**src/rtl/mini_src_control_unit_if.sv**
```systemverilog
// mini_src_control_unit_if: IR/condition inputs and datapath strobes between the control unit and the Mini SRC datapath.
interface mini_src_control_unit_if;
    logic [31:0] ir;
    logic con_ff, start, stop, run;
    logic gra, grb, grc, r_in, r_out, ba_out;
    logic p_out, pc_en, mar_en, mdr_en, mdr_out, read, write, ir_en;
    logic y_en, zlo_en, zhi_en, zlo_out, hi_out, lo_out, c_out;
    logic in_port_out, out_port_en, con_in;
    logic [4:0] alu_control;
    modport master (
        input  ir, con_ff, start, stop,
        output run, gra, grb, grc, r_in, r_out, ba_out,
        output p_out, pc_en, mar_en, mdr_en, mdr_out, read, write, ir_en,
        output y_en, zlo_en, zhi_en, zlo_out, hi_out, lo_out, c_out,
        output in_port_out, out_port_en, con_in, alu_control
    );
    modport slave (
        output ir, con_ff, start, stop,
        input  run, gra, grb, grc, r_in, r_out, ba_out,
        input  p_out, pc_en, mar_en, mdr_en, mdr_out, read, write, ir_en,
        input  y_en, zlo_en, zhi_en, zlo_out, hi_out, lo_out, c_out,
        input  in_port_out, out_port_en, con_in, alu_control
    );
endinterface

```
**src/rtl/mini_src_control_unit.sv**
```systemverilog
// mini_src_control_unit: hard-wired Mini SRC sequencer decoding step count, IR opcode and CON into datapath strobes.
module mini_src_control_unit #(
    parameter logic [4:0] ALU_ADD = 5'b00011,
    parameter logic [4:0] ALU_AND = 5'b00101,
    parameter logic [4:0] ALU_OR  = 5'b00110,
    parameter logic [4:0] ALU_INC = 5'b11011
) (
    input logic clk,
    input logic clr,
    mini_src_control_unit_if.master bus
);
    typedef enum logic [2:0] {T0, T1, T2, T3, T4, T5, T6, T7} step_t;
    step_t step;
    logic halted, stop_lat, run, zen, last, go_halt;
    logic is_rrr, is_imm, is_ldi, is_ld, is_st, is_br, is_halt;
    logic [4:0] op, alu_imm;
    assign op      = bus.ir[31:27];
    assign is_rrr  = op inside {5'b00011, 5'b00100, 5'b00101, 5'b00110};
    assign is_imm  = op inside {5'b01100, 5'b01101, 5'b01110};
    assign is_ldi  = op == 5'b00001;
    assign is_ld   = op == 5'b00000;
    assign is_st   = op == 5'b00010;
    assign is_br   = op == 5'b10010;
    assign is_halt = op == 5'b11010;
    assign alu_imm = op == 5'b01101 ? ALU_AND : op == 5'b01110 ? ALU_OR : ALU_ADD;
    assign last = (step == T5 && (is_rrr || is_imm || is_ldi)) ||
                  (step == T7 && (is_ld || is_st)) ||
                  (step == T6 && is_br) ||
                  (step == T3 && !(is_rrr || is_imm || is_ldi || is_ld || is_st || is_br));
    assign go_halt = stop_lat || is_halt;
    // clr gates run so strobes drop the instant reset asserts, even mid-write
    assign run = clr && !halted;
    assign bus.run = run;
    assign bus.zlo_en = zen;
    assign bus.zhi_en = zen;
    always_ff @(posedge clk or negedge clr) begin
        if (!clr) begin
            step     <= T0;
            halted   <= 1'b0;
            stop_lat <= 1'b0;
        end else if (halted) begin
            halted   <= !bus.start;
            stop_lat <= 1'b0;
        end else if (last) begin
            step     <= T0;
            halted   <= go_halt;
            stop_lat <= go_halt ? 1'b0 : stop_lat || bus.stop;
        end else begin
            step     <= step_t'(step + 3'd1);
            stop_lat <= stop_lat || bus.stop;
        end
    end
    always_comb begin
        {bus.gra, bus.grb, bus.grc, bus.r_in, bus.r_out, bus.ba_out} = '0;
        {bus.p_out, bus.pc_en, bus.mar_en, bus.mdr_en, bus.mdr_out, bus.read, bus.write, bus.ir_en} = '0;
        {bus.y_en, bus.zlo_out, bus.hi_out, bus.lo_out, bus.c_out} = '0;
        {bus.in_port_out, bus.out_port_en, bus.con_in} = '0;
        zen = 1'b0;
        bus.alu_control = '0;
        if (run) begin
            case (step)
                T0: begin
                    {bus.p_out, bus.mar_en, zen} = '1;
                    bus.alu_control = ALU_INC;
                end
                T1: {bus.zlo_out, bus.pc_en, bus.read, bus.mdr_en} = '1;
                T2: {bus.mdr_out, bus.ir_en} = '1;
                T3: begin
                    if (is_rrr || is_imm) {bus.grb, bus.r_out, bus.y_en} = '1;
                    if (is_ldi || is_ld || is_st) {bus.grb, bus.ba_out, bus.y_en} = '1;
                    if (is_br) {bus.gra, bus.r_out, bus.con_in} = '1;
                    if (op == 5'b10011) {bus.gra, bus.r_out, bus.pc_en} = '1;
                    if (op == 5'b10101) {bus.in_port_out, bus.gra, bus.r_in} = '1;
                    if (op == 5'b10110) {bus.gra, bus.r_out, bus.out_port_en} = '1;
                    if (op == 5'b10111) {bus.hi_out, bus.gra, bus.r_in} = '1;
                    if (op == 5'b11000) {bus.lo_out, bus.gra, bus.r_in} = '1;
                end
                T4: begin
                    if (is_rrr) begin
                        {bus.grc, bus.r_out, zen} = '1;
                        bus.alu_control = op;
                    end
                    if (is_imm || is_ldi || is_ld || is_st) begin
                        {bus.c_out, zen} = '1;
                        bus.alu_control = alu_imm;
                    end
                    if (is_br) {bus.p_out, bus.y_en} = '1;
                end
                T5: begin
                    if (is_rrr || is_imm || is_ldi) {bus.zlo_out, bus.gra, bus.r_in} = '1;
                    if (is_ld || is_st) {bus.zlo_out, bus.mar_en} = '1;
                    if (is_br) begin
                        {bus.c_out, zen} = '1;
                        bus.alu_control = ALU_ADD;
                    end
                end
                T6: begin
                    if (is_ld) {bus.read, bus.mdr_en} = '1;
                    if (is_st) {bus.gra, bus.r_out, bus.mdr_en} = '1;
                    if (is_br && bus.con_ff) {bus.zlo_out, bus.pc_en} = '1;
                end
                T7: begin
                    if (is_ld) {bus.mdr_out, bus.gra, bus.r_in} = '1;
                    if (is_st) bus.write = 1'b1;
                end
            endcase
        end
    end
endmodule

```
**src/flat_wrapper.sv**
```systemverilog
// flat-port wrapper written by rule: the top's interface ports become plain ports
module mini_src_control_unit_flat 
#(
    parameter logic [4:0] ALU_ADD = 5'b00011,
    parameter logic [4:0] ALU_AND = 5'b00101,
    parameter logic [4:0] ALU_OR  = 5'b00110,
    parameter logic [4:0] ALU_INC = 5'b11011
)
  (clk, clr, bus_ir, bus_con_ff, bus_start, bus_stop, bus_run, bus_gra, bus_grb, bus_grc, bus_r_in, bus_r_out, bus_ba_out, bus_p_out, bus_pc_en, bus_mar_en, bus_mdr_en, bus_mdr_out, bus_read, bus_write, bus_ir_en, bus_y_en, bus_zlo_en, bus_zhi_en, bus_zlo_out, bus_hi_out, bus_lo_out, bus_c_out, bus_in_port_out, bus_out_port_en, bus_con_in, bus_alu_control);
  mini_src_control_unit_if bus_i ();
  input logic clk;
  input logic clr;
  input wire logic [$bits(bus_i.ir)-1:0] bus_ir;
  input wire logic [$bits(bus_i.con_ff)-1:0] bus_con_ff;
  input wire logic [$bits(bus_i.start)-1:0] bus_start;
  input wire logic [$bits(bus_i.stop)-1:0] bus_stop;
  output wire logic [$bits(bus_i.run)-1:0] bus_run;
  output wire logic [$bits(bus_i.gra)-1:0] bus_gra;
  output wire logic [$bits(bus_i.grb)-1:0] bus_grb;
  output wire logic [$bits(bus_i.grc)-1:0] bus_grc;
  output wire logic [$bits(bus_i.r_in)-1:0] bus_r_in;
  output wire logic [$bits(bus_i.r_out)-1:0] bus_r_out;
  output wire logic [$bits(bus_i.ba_out)-1:0] bus_ba_out;
  output wire logic [$bits(bus_i.p_out)-1:0] bus_p_out;
  output wire logic [$bits(bus_i.pc_en)-1:0] bus_pc_en;
  output wire logic [$bits(bus_i.mar_en)-1:0] bus_mar_en;
  output wire logic [$bits(bus_i.mdr_en)-1:0] bus_mdr_en;
  output wire logic [$bits(bus_i.mdr_out)-1:0] bus_mdr_out;
  output wire logic [$bits(bus_i.read)-1:0] bus_read;
  output wire logic [$bits(bus_i.write)-1:0] bus_write;
  output wire logic [$bits(bus_i.ir_en)-1:0] bus_ir_en;
  output wire logic [$bits(bus_i.y_en)-1:0] bus_y_en;
  output wire logic [$bits(bus_i.zlo_en)-1:0] bus_zlo_en;
  output wire logic [$bits(bus_i.zhi_en)-1:0] bus_zhi_en;
  output wire logic [$bits(bus_i.zlo_out)-1:0] bus_zlo_out;
  output wire logic [$bits(bus_i.hi_out)-1:0] bus_hi_out;
  output wire logic [$bits(bus_i.lo_out)-1:0] bus_lo_out;
  output wire logic [$bits(bus_i.c_out)-1:0] bus_c_out;
  output wire logic [$bits(bus_i.in_port_out)-1:0] bus_in_port_out;
  output wire logic [$bits(bus_i.out_port_en)-1:0] bus_out_port_en;
  output wire logic [$bits(bus_i.con_in)-1:0] bus_con_in;
  output wire logic [$bits(bus_i.alu_control)-1:0] bus_alu_control;
  assign bus_i.ir = bus_ir;
  assign bus_i.con_ff = bus_con_ff;
  assign bus_i.start = bus_start;
  assign bus_i.stop = bus_stop;
  assign bus_run = bus_i.run;
  assign bus_gra = bus_i.gra;
  assign bus_grb = bus_i.grb;
  assign bus_grc = bus_i.grc;
  assign bus_r_in = bus_i.r_in;
  assign bus_r_out = bus_i.r_out;
  assign bus_ba_out = bus_i.ba_out;
  assign bus_p_out = bus_i.p_out;
  assign bus_pc_en = bus_i.pc_en;
  assign bus_mar_en = bus_i.mar_en;
  assign bus_mdr_en = bus_i.mdr_en;
  assign bus_mdr_out = bus_i.mdr_out;
  assign bus_read = bus_i.read;
  assign bus_write = bus_i.write;
  assign bus_ir_en = bus_i.ir_en;
  assign bus_y_en = bus_i.y_en;
  assign bus_zlo_en = bus_i.zlo_en;
  assign bus_zhi_en = bus_i.zhi_en;
  assign bus_zlo_out = bus_i.zlo_out;
  assign bus_hi_out = bus_i.hi_out;
  assign bus_lo_out = bus_i.lo_out;
  assign bus_c_out = bus_i.c_out;
  assign bus_in_port_out = bus_i.in_port_out;
  assign bus_out_port_en = bus_i.out_port_en;
  assign bus_con_in = bus_i.con_in;
  assign bus_alu_control = bus_i.alu_control;
  mini_src_control_unit #(.ALU_ADD(ALU_ADD), .ALU_AND(ALU_AND), .ALU_OR(ALU_OR), .ALU_INC(ALU_INC)) u_core (.clk(clk), .clr(clr), .bus(bus_i));
endmodule
```
**config.mk**
```make
export PLATFORM = asap7
export DESIGN_NAME = mini_src_control_unit_flat
export DESIGN_NICKNAME = d
export VERILOG_FILES = /design/src/rtl/mini_src_control_unit_if.sv /design/src/rtl/mini_src_control_unit.sv /design/src/flat_wrapper.sv
export SDC_FILE = /design/constraint.sdc
export NUM_CORES = 1
export LEC_CHECK = 0
export ABC_AREA = 1
export BUFFER_PORTS_ARGS = -buffer_cell BUFx3_ASAP7_75t_R
export CAP_MARGIN = 20
export CELL_PAD_IN_SITES_DETAIL_PLACEMENT = 1
export CELL_PAD_IN_SITES_GLOBAL_PLACEMENT = 2
export CORE_MARGIN = 0.75
export CORE_UTILIZATION = 29
export CORNER = TC
export CTS_CLUSTER_DIAMETER = 10
export CTS_CLUSTER_SIZE = 12
export DETAILED_ROUTE_END_ITERATION = 10
export GPL_TIMING_DRIVEN = 0
export PLACE_DENSITY = 0.95
export SYNTH_ARGS = -nofsm -noshare
export SYNTH_HDL_FRONTEND = slang
export SYNTH_SLANG_ARGS = --single-unit
```
**constraint.sdc**
```tcl
# times in ps, capacitances in fF
create_clock -name clk -period 720 [get_ports clk]
set_clock_uncertainty 10 [all_clocks]
set_input_delay 0 -clock clk [delete_from_list [all_inputs] [get_ports clk]]
set_output_delay 0 -clock clk [all_outputs]
set_load 2 [all_outputs]
```
==> metrics, run 1 <==
area leader, netlist=NOR2x1; hpwl dp=around 360 µm; # rows=28; total CTS buffers=3; die height=9.38 µm; setup slack at placement=about 450 ps; Int Power=roughly 0.000059 W; Tmin final=between 300 and 400 ps; Setup crit end=bus_zlo_en; DRC=0; clk sinks=5; Seq pwr share=0.136; Port Buf Inserts=34; Compound-Gate Fraction of Synth Area=0.248; Final setup viols=0; nets@finish=255; Final Hold Viols=0; pin slew with the least headroom to its limit=approximately 59 ps; largest family of logic cells by synthesized area=simple AND/OR/NAND/NOR gates; sequential element share of the synthesized area=0.105; clk buf depth=2; worst reg2reg path endpoint=u_core.halted$_DFF_PN0_; share of cells above drive strength 1=0.424; most common cell in the netlist=NOR2x1; fmax=~3200 MHz; Die ar.=between 80 and 90 µm²; CP startpoint kind=flop; max-slew violations=0; WP data required=between 700 and 800 ps; R2R setup slack=~450 ps; status=completed; IO Pins=67; total gr overflow=0; First-pass DRT Iterations=2; Simple-Gate Fraction of Synth Area=0.506; xor and xnor area share after synthesis=0.00891; Core ar.=approximately 59 µm²; Switching Share=0.509; pin count of the biggest net entering global routing=11; M4 WL post-DR=roughly 21 µm; non-filler cells, final=between 200 and 300; root buf cell=BUFx2; M2 wire length=roughly 170 µm; Arr. time, crit path=299 ps; overall routing resource usage=0.0629; Die W=about 9.4 µm; post-CTS setup buffers=0; vias per cell=around 5.6; Worst Min Path Start=bus_ir[29]; Yosys cell types=35; crit path max fanout=9; asr flop ratio synth=1.00; top post-synthesis cells by count=NOR2x1, NAND2x1, AND3x1; TNS Setup=0 ps; Avg WL per Cell=around 1.6 µm; Final Routed Wirelength=424 µm; post-cts sizing count=0; CP endpoint kind=output pin; first-pass GRT wire length=712 µm; fillers=between 400 and 500; Post-Route Utilization=0.400; gpl congestion=around 0.56; RSZ-0062 raised after global routing=no; # diodes=0; Seq cells post-synth=5; Clk pwr share=0.075; area of the mapped netlist=~18 µm²; average cell area after synthesis=between 0.1 and 0.15 µm²; worst reg-to-reg path cell count=9; vias in the first global route=1572; Clock transition at path regs=roughly 12 ps; CTS tree=done; routed via count=roughly 1500; Main synth FF type=DFFASRHQNx1; power density over the cells=5060 nW/µm²; WHS=slightly above 5 ps; sw power=0.0000608 W; initial DRC count=9; Cells after DPL=roughly 260; Syn Inst Count=167; Peak VDD IR=between 1 and 1.5 mV; worst skew pair latency=approximately 36 ps; combinational power share=0.789; worst setup path startpoint=u_core.step[2]$_DFFE_PN0N_; RR Startpoint=u_core.step[1]$_DFFE_PN0N_; Layout area overhead=31.4%; Routed Antenna Nets=0; M3 wire len=~220 µm; Tcrit/Tclk final=0.429; WS Path Type=reg -> out; Hold WC Path Type=in -> reg; top cell type's share of synthesized area=0.117; maximum level of the CTS H-tree=1; yosys warns=1; Slew HR=0.817; Max Cap Viol=0; final worst slack=roughly 410 ps; adder-cell share of the synthesized area=0; leak pwr=21.5 nW; main area contributors after synthesis=NOR2x1, DFFASRHQNx1, NAND2x1, AOI21x1, OAI21x1; starting density of the core=0.304
==> area by class of cell <==
cell class | instances | area, µm² | share of cell area
Buffer | 11 | 1.21 | 0.0512
Clock buffer | 4 | 0.292 | 0.0123
Inverter | 21 | 1.12 | 0.0475
Multi-Input combinational cell | 129 | 13.7 | 0.580
Sequential cell | 5 | 1.90 | 0.0801
Tap cell | 56 | 1.63 | 0.0691
Tie cell | 5 | 0.219 | 0.00925
Timing Repair Buffer | 42 | 3.56 | 0.150
==> layout by cell type, fill, tap and decap left out, drive strengths merged, types with 2 or more instances in the layout <==
| cell type | count |
|---|---|
| DFFASRHQN | 5 |
| AND2 | 10 |
| NOR2 | 27 |
| NAND2 | 21 |
| INV | 21 |
| AOI21 | 12 |
| TIEHI | 5 |
| AND3 | 15 |
| NOR3 | 6 |
| AO21 | 4 |
| NAND3 | 5 |
| OA21 | 6 |
| OAI21 | 12 |
| OR3 | 2 |
| BUF | 57 |
==> power by group through the flow <==
stage	Combinational [W]	Clock (W)	Sequential [W]
after global placement	0.0000935	0	0.0000164
after CTS	0.0000951	0.00000895	0.0000164
final	0.0000943	0.00000891	0.0000163
after global routing	0.000100	0.00000962	0.0000166
after floorplan	0.0000761	0	0.0000162
after detailed placement	0.0000943	0	0.0000165
==> sequential cells by signal, summed over array words and instances (netlist names) <==
name,count
u_core.stop_lat,1
u_core.halted,1
u_core.step,3
==> worst min path at each step <==
stage,end,slack [ps],cells past startpoint
2_1_floorplan,u_core.halted$_DFF_PN0_,-31,0
3_3_place_gp,u_core.step[2]$_DFFE_PN0N_,-16,1
3_5_place_dp,u_core.step[1]$_DFFE_PN0N_,-16,1
4_1_cts,u_core.halted$_DFF_PN0_,6,5
5_1_grt,u_core.halted$_DFF_PN0_,8,5
6_report,u_core.halted$_DFF_PN0_,5,5
==> per-layer routing <==
layer	GRT usage	part of all wire
M7	0	0
M6	0	0
M5	0.0182	0.031
M4	0.00985	0.050
M3	0.136	0.51
M2	0.136	0.40
==> through the flow <==
step	total power [W]	instance area (µm²)
6_report	0.000120	23.6
3_3_place_gp	0.000110	22.8
4_1_cts	0.000120	23.6
2_1_floorplan	0.0000924	18.2
5_1_grt	0.000126	23.6
3_5_place_dp	0.000111	22.8
==> cell families after synthesis <==
group / Yosys count
compound gates: 39
xor+xnor: 1
buf+inv: 32
flops: 5
other cells: 1
simple gates: 89
==> critical path: stages (launching register included) <==
cell and delay [ps]:
DFFASRHQNx1 53, BUFx3 31, INVx4 15, AND3x1 26
INVx1 24, NOR2x2 20, OA21x2 28, AO21x2 26
BUFx2 19, BUFx3 18
==> what timing repair did <==
| item | 4_1_cts | 5_1_grt |
|---|---|---|
| hold endpoints to repair | 7 | 0 |
| setup endpoints to repair | 0 | 0 |
| hold buffers | 8 | 0 |
Power figures use the tool's default switching activity.
==> run 2: changes to the inputs <==
--- a/config.mk
+++ b/config.mk
@@ -5,19 +5,19 @@
 export SDC_FILE = /design/constraint.sdc
 export NUM_CORES = 1
 export LEC_CHECK = 0
-export ABC_AREA = 1
+export ABC_AREA = 0
 export BUFFER_PORTS_ARGS = -buffer_cell BUFx3_ASAP7_75t_R
 export CAP_MARGIN = 20
 export CELL_PAD_IN_SITES_DETAIL_PLACEMENT = 1
 export CELL_PAD_IN_SITES_GLOBAL_PLACEMENT = 2
 export CORE_MARGIN = 0.75
-export CORE_UTILIZATION = 29
+export CORE_UTILIZATION = 25
 export CORNER = TC
 export CTS_CLUSTER_DIAMETER = 10
 export CTS_CLUSTER_SIZE = 12
 export DETAILED_ROUTE_END_ITERATION = 10
 export GPL_TIMING_DRIVEN = 0
-export PLACE_DENSITY = 0.95
+export PLACE_DENSITY = 0.9
 export SYNTH_ARGS = -nofsm -noshare
 export SYNTH_HDL_FRONTEND = slang
 export SYNTH_SLANG_ARGS = --single-unit
==> constraint.sdc (replaced) <==
# times in ps, capacitances in fF
create_clock -name clk -period 305 [get_ports clk]
set_clock_uncertainty 10 [all_clocks]
set_input_delay 0 -clock clk [delete_from_list [all_inputs] [get_ports clk]]
set_output_delay 0 -clock clk [all_outputs]
set_load 2 [all_outputs]
==> run 2 against run 1 <==
Compared with the run above: the flow now finishes with violations (hold timing); worst hold slack worse by 5.1 ps; power is 150% higher; sequential power grew to 2.5 times the previous value; final cell count is 13% lower; worst setup slack worse by 400 ps; critical path type unchanged; critical endpoint is now bus_r_out; largest cell class unchanged; highest routed layer unchanged.
==> metrics, run 2 <==
First-pass DRT Iterations=2 (unchanged); CTS tree=done (unchanged); worst reg2reg path endpoint=u_core.step[1]$_DFFE_PN0N_ (was u_core.halted$_DFF_PN0_); Clk pwr share=0.073 (was 0.075); Final setup viols=0 (unchanged); hpwl dp=318 µm (was 364 µm); Int Power=0.000166 W (was 0.0000587 W); combinational power share=0.788 (was 0.789); max-slew violations=0 (unchanged); CP top delay family=simple AND/OR/NAND/NOR gates (was buffers and inverters); Die ar.=83.1 µm² (was 87.9 µm²); crit path max fanout=10 (was 9); M3 wire len=191 µm (was 218 µm); IO Pins=67 (unchanged); Switching Share=0.436 (was 0.509); Tcrit/Tclk final=0.963; Peak VDD IR=2.96 mV (was 1.04 mV); CP startpoint kind=flop (unchanged); total gr overflow=0 (unchanged); area leader, netlist=DFFASRHQNx1 (was NOR2x1); M2 wire length=171 µm (was 170 µm); first-pass GRT wire length=640 µm (was 712 µm); Seq pwr share=0.140 (was 0.136); WHS=-0.0179 ps (was 5.08 ps); slowest cell on the critical path=DFFASRHQNx1 (unchanged); gpl congestion=0.517 (was 0.556); starting density of the core=0.263 (was 0.304); overall routing resource usage=0.0620 (was 0.0629); most common cell in the netlist=AND3x1 (was NOR2x1); nets@finish=221 (was 255); status=finished with violations (was completed); Port Buf Inserts=38 (was 34); Final Routed Wirelength=424 µm (unchanged); worst setup path startpoint=u_core.step[1]$_DFFE_PN0N_ (was u_core.step[2]$_DFFE_PN0N_); violations in the final reports=hold timing; Core ar.=55.1 µm² (was 59.2 µm²); Yosys cell types=38 (was 35); Total Power=0.000293 W (was 0.000120 W); commonest cells after routing, fill and taps aside=BUFx3, AND3x1, BUFx2 (was BUFx3, NOR2x1, NAND2x1); maximum level of the CTS H-tree=1 (unchanged); average cell area after synthesis=0.112 µm² (was 0.108 µm²); # diodes=0 (unchanged); RSZ-0062 raised after global routing=no (unchanged); sw power=0.000128 W (was 0.0000608 W); clk sinks=5 (unchanged); top post-synthesis cells by count=AND3x1, OA21x2, AND2x2 (was NOR2x1, NAND2x1, AND3x1); WP buf/inv=3 (was 5); sequential element share of the synthesized area=0.131 (was 0.105); asr flop ratio synth=1.00 (unchanged); CP endpoint kind=output pin (unchanged); pin slew with the least headroom to its limit=52.2 ps (was 58.7 ps); Arr. time, crit path=284 ps (was 299 ps); Die W=9.12 µm (was 9.38 µm); DRC=0 (unchanged); leak pwr=20.2 nW (was 21.5 nW); share of cells above drive strength 1=0.601 (was 0.424); Routed Antenna Nets=0 (unchanged); Slew HR=0.837 (was 0.817); Hold WC Path Type=in -> reg (unchanged); WP depth=7 (was 9); vias in the first global route=1333 (was 1572); Tmin final=approximately 290 ps; initial DRC count=44 (was 9); main area contributors after synthesis=DFFASRHQNx1, AND3x1, OA21x2, AND2x2, NOR2x1 (was NOR2x1, DFFASRHQNx1, NAND2x1, AOI21x1, OAI21x1); # rows=27 (was 28); Clock transition at path regs=13 ps (was 12 ps); root buf cell=BUFx2 (unchanged); RR Startpoint=u_core.step[0]$_DFFE_PN0N_ (was u_core.step[1]$_DFFE_PN0N_); fmax=around 3400 MHz; WP data required=295 ps (was 710 ps); max FFs per register=3 (unchanged); Max Cap Viol=0 (unchanged); Seq cells post-synth=5 (unchanged); WS Path Type=reg -> out (unchanged); Largest Register=u_core.step (unchanged); power density over the cells=14300 nW/µm² (was 5060 nW/µm²); worst skew pair latency=35 ps (was 36 ps); crit-path max cell delay=59 ps (was 53 ps); TNS Setup=0 ps (unchanged); vias per cell=6.22 (was 5.63); area of the mapped netlist=14.5 µm² (was 18.0 µm²); Avg WL per Cell=1.79 µm (was 1.55 µm); routed via count=1475 (was 1536); Layout area overhead=41.8% (was 31.4%); Main synth FF type=DFFASRHQNx1 (unchanged); most common cell after layout, fill and taps aside=BUFx3 (unchanged); die height=9.12 µm (was 9.38 µm); Final Hold Viols=1 (was 0); clk buf depth=2 (unchanged); top cell type's share of synthesized area=0.131 (was 0.117); worst reg-to-reg path cell count=5 (was 9); yosys warns=1 (unchanged); worst-path cell chain=BUFx6f -> INVx1 -> AND2x2 -> AND5x1 -> AND3x1 -> OR3x1 -> BUFx3 (was BUFx3 -> INVx4 -> AND3x1 -> INVx1 -> NOR2x2 -> OA21x2 -> AO21x2 -> BUFx2 -> BUFx3); Setup crit end=bus_r_out (was bus_zlo_en); M4 WL post-DR=48 µm (was 21 µm); Syn Inst Count=129 (was 167); total CTS buffers=3 (unchanged); biggest regs=u_core.step x3, u_core.halted x1, u_core.stop_lat x1 (unchanged); R2R setup slack=41 ps (was 455 ps); pin count of the biggest net entering global routing=11 (unchanged)
-- run 2: worst min-delay path by stage --
stage                          from  slack, ps                   endpoint  cells after the start
after floorplan                 clr        -31    u_core.halted$_DFF_PN0_                      0
after global placement          clr        -16  u_core.stop_lat$_DFF_PN0_                      1
after detailed placement        clr        -16  u_core.stop_lat$_DFF_PN0_                      1
after CTS                 bus_start       0.05    u_core.halted$_DFF_PN0_                      4
after global routing      bus_start          1    u_core.halted$_DFF_PN0_                      4
final                     bus_start      -0.02    u_core.halted$_DFF_PN0_                      4
-- run 2: area by class of cell --
type                    count  area (µm²)
clock buffers               4       0.292
plain buffers              13        1.49
repair buffers             46        3.91
well taps                  54        1.57
inverters                  11       0.525
flip-flops and latches      5        1.90
tie cells                   5       0.219
multi-input cells          99        10.7
fillers                   365        34.5
-- run 2: metal layers --
metal,global-route usage,part of all wire,up-vias
M7,0,0,-
M6,0,0,0
M5,0.0140,0.028,0
M4,0.0118,0.11,13
M3,0.123,0.45,86
M2,0.150,0.40,800
M1,-,-,576
-- run 2: logic make-up (layout without fill, tap and decap cells) --
group,count (synthesis),after routing,share of synthesized area
buffers and inverters,24,74,0.139
other,1,5,0.00302
XOR/XNOR,2,2,0.0221
AO/OA/AOI/OAI,30,30,0.244
flip-flops,5,5,0.131
AND/OR/NAND/NOR,67,67,0.461
-- run 2: power by group through the flow --
stage          combinational [W]  clock (W)  sequential [W]
3_5_place_dp            0.000228          0       0.0000414
6_report                0.000231  0.0000213       0.0000410
5_1_grt                 0.000242  0.0000224       0.0000416
4_1_cts                 0.000230  0.0000213       0.0000409
2_1_floorplan           0.000177          0       0.0000404
3_3_place_gp            0.000227          0       0.0000412
-- run 2: tightest hold or removal path: cells and delay by family --
kind                   cells  cell delay (ps)
AO/OA/AOI/OAI              1               15
buffers and inverters      3               44
-- run 2: stage by stage --
step            util  cell area [µm²]  instances  worst slack, ps
3_3_place_gp   0.355             19.6        225             42.0
6_report       0.373             20.6        237             11.2
2_1_floorplan      -             14.7        133             57.6
4_1_cts        0.371             20.5        237            0.903
5_1_grt        0.373             20.6        237             2.55
3_5_place_dp   0.355             19.6        225             41.4
-- run 2: timing repair --
| item | 4_1_cts | 5_1_grt |
|---|---|---|
| gates resized for setup | 0 | 2 |
| setup endpoints to repair | 0 | 5 |
| endpoints found under the hold margin | 7 | 0 |
| hold buffers | 8 | 0 |
| setup buffers | 0 | 0 |
==> run 3: changes to the inputs <==
--- a/config.mk
+++ b/config.mk
@@ -10,7 +10,7 @@
 export CAP_MARGIN = 20
 export CELL_PAD_IN_SITES_DETAIL_PLACEMENT = 1
 export CELL_PAD_IN_SITES_GLOBAL_PLACEMENT = 2
-export CORE_MARGIN = 0.75
+export CORE_MARGIN = 1
 export CORE_UTILIZATION = 25
 export CORNER = TC
 export CTS_CLUSTER_DIAMETER = 10
==> run 3 against run 2 <==
Compared with the run above: routed wire length up 0.71%; global-route usage shrank 0.31 points; utilization down 0.19 points; the flow still finishes with violations (hold timing); final cell count unchanged; combinational power barely moved; clock-buffer cell count is the same; flip-flop and latch count stayed put; worst hold slack lost 0.97 ps; fmax decreased by 1.1%; critical path depth down 1; die area grew 11%.
==> metrics, run 3 (synthesis gave the netlist of run 2 again) <==
max FFs per register=3 (unchanged); RSZ-0062 raised after global routing=no (unchanged); Tmin final=297 ps (was 294 ps); total gr overflow=0 (unchanged); most common cell after layout, fill and taps aside=BUFx3 (unchanged); power density over the cells=14300 nW/µm² (about the same); Die ar.=92.5 µm² (was 83.1 µm²); WP data required=295 ps (about the same); Final setup viols=0 (unchanged); Max Cap Viol=0 (unchanged); first-pass GRT wire length=681 µm (was 640 µm); M4 Use GR=0.0146 (was 0.0118); Arr. time, crit path=287 ps (was 284 ps); biggest regs=u_core.step x3, u_core.halted x1, u_core.stop_lat x1 (unchanged); Clock transition at path regs=13 ps (about the same); Cells after DPL=225 (unchanged); TNS Setup=0 ps (unchanged); Top Usage Layer GRT=M2 (unchanged); status=finished with violations (unchanged); WHS=-0.983 ps (was -0.0179 ps); clk buf depth=2 (unchanged); leak pwr=20.1 nW (was 20.2 nW); Int Power=0.000165 W (was 0.000166 W); maximum level of the CTS H-tree=1 (unchanged); Core ar.=55.1 µm² (unchanged); Total Power=0.000292 W (was 0.000293 W); M2 wire length=170 µm (was 171 µm); gpl congestion=0.496 (was 0.517); # diodes=0 (unchanged); combinational power share=0.784 (was 0.788); pin count of the biggest net entering global routing=11 (unchanged); Switching Share=0.435 (was 0.436); nets@finish=221 (unchanged); max-slew violations=0 (unchanged); Final Routed Wirelength=427 µm (was 424 µm); sw power=0.000127 W (was 0.000128 W); CP endpoint kind=output pin (unchanged); Die W=9.62 µm (was 9.12 µm); placed standard-cell area=19.6 µm² (unchanged); Final Hold Viols=1 (unchanged); GR Util M3=0.110 (was 0.123); vias in the first global route=1415 (was 1333); CTS tree=done (unchanged); M4 WL post-DR=51 µm (was 48 µm); Tcrit/Tclk final=0.974 (was 0.963); worst-path cell chain=BUFx4f -> AND2x2 -> AND3x2 -> AND4x2 -> AND3x1 -> BUFx3 (was BUFx6f -> INVx1 -> AND2x2 -> AND5x1 -> AND3x1 -> OR3x1 -> BUFx3); DRC=0 (unchanged); Slew HR=0.841 (was 0.837); non-filler cells, final=237 (unchanged); WS Path Type=reg -> out (unchanged); crit path max fanout=9 (was 10); Largest Register=u_core.step (unchanged); initial DRC count=26 (was 44); First-pass DRT Iterations=3 (was 2); Avg WL per Cell=1.80 µm (was 1.79 µm); crit-path max cell delay=57 ps (was 59 ps); routed via count=1473 (was 1475); starting density of the core=0.263 (unchanged); Routed Antenna Nets=0 (unchanged); violations in the final reports=hold timing (unchanged); Port Buf Inserts=38 (unchanged); Peak VDD IR=2.37 mV (was 2.96 mV); Clk pwr share=0.077 (was 0.073); clk sinks=5 (unchanged); M3 wire len=192 µm (was 191 µm); CP startpoint kind=flop (unchanged); commonest cells after routing, fill and taps aside=BUFx3, AND3x1, BUFx2 (unchanged); Seq pwr share=0.139 (was 0.140); worst skew pair latency=37 ps (was 35 ps); overall routing resource usage=0.0589 (was 0.0620); share of cells above drive strength 1=0.601 (unchanged); Layout area overhead=41.1% (was 41.8%); pin slew with the least headroom to its limit=50.8 ps (was 52.2 ps); IO Pins=67 (unchanged); vias per cell=6.22 (about the same); # rows=27 (unchanged); Hold WC Path Type=in -> reg (unchanged); fmax=3370 MHz (was 3400 MHz); hpwl dp=332 µm (was 318 µm); die height=9.62 µm (was 9.12 µm); fin area=20.5 µm² (was 20.6 µm²); total CTS buffers=3 (unchanged); GRT M2 Usage=0.141 (was 0.150); slowest cell on the critical path=DFFASRHQNx1 (unchanged); root buf cell=BUFx2 (unchanged)
-- run 3: cell count changes in the layout (fill, tap and decap cells not counted) --
cell    before  now
AND3x4       2    1
AND3x2       0    1
-- run 3: worst max-delay path, delay by kind of cell, from the launching register on --
family,cells,cell delay (ps)
flip-flops,1,57
AND/OR/NAND/NOR,4,145
buffers and inverters,2,45
-- run 3: layer usage --
metal | share of wire | vias to the layer above
M7 | 0 | -
M6 | 0 | 0
M5 | 0.028 | 0
M4 | 0.12 | 15
M3 | 0.45 | 103
M2 | 0.40 | 779
M1 | - | 576
-- run 3: power groups by stage --
stage          sequential, W  clock [W]  combinational [W]
3_5_place_dp       0.0000413          0           0.000228
3_3_place_gp       0.0000411          0           0.000227
2_1_floorplan      0.0000404          0           0.000177
6_report           0.0000407  0.0000224           0.000229
4_1_cts            0.0000409  0.0000223           0.000231
5_1_grt            0.0000414  0.0000238           0.000241
-- run 3: what timing repair did --
item / CTS / global route
resized for setup: 1 / 0
hold buffers: 8 / 0
hold endpoints to repair: 7 / 0
endpoints found under the setup margin: 2 / 0
setup buffers: 0 / 0
-- run 3: final timing paths --
| check | startpoint | end | slack (ps) | cells past startpoint |
|---|---|---|---|---|
| worst max-delay path | u_core.halted$_DFF_PN0_ | bus_out_port_en | 8 | 6 |
| worst min-delay path | bus_start | u_core.halted$_DFF_PN0_ | -1 | 4 |
| worst max register to register | u_core.step[0]$_DFFE_PN0N_ | u_core.step[1]$_DFFE_PN0N_ | 43 | 5 |
| worst min register to register | u_core.stop_lat$_DFF_PN0_ | u_core.stop_lat$_DFF_PN0_ | 66 | 2 |
| max in group asynchronous | clr | u_core.stop_lat$_DFF_PN0_ | 259 | 5 |
| min in group asynchronous | clr | u_core.step[1]$_DFFE_PN0N_ | 10 | 5 |
-- run 3: final cells by class --
| type | count | area, µm² |
|---|---|---|
| multi-input cells | 99 | 10.6 |
| inverters | 11 | 0.525 |
| plain buffers | 13 | 1.49 |
| repair buffers | 46 | 3.91 |
| well taps | 54 | 1.57 |
| tie cells | 5 | 0.219 |
| flip-flops and latches | 5 | 1.90 |
| fillers | 363 | 34.6 |
| clock buffers | 4 | 0.292 |
-- run 3: metrics by stage --
step,setup slack [ps],utilization
after CTS,6.09,0.371
after detailed placement,40.3,0.355
after global routing,0.0709,0.371
after global placement,41.5,0.355
final,7.93,0.371
after floorplan,57.6,-
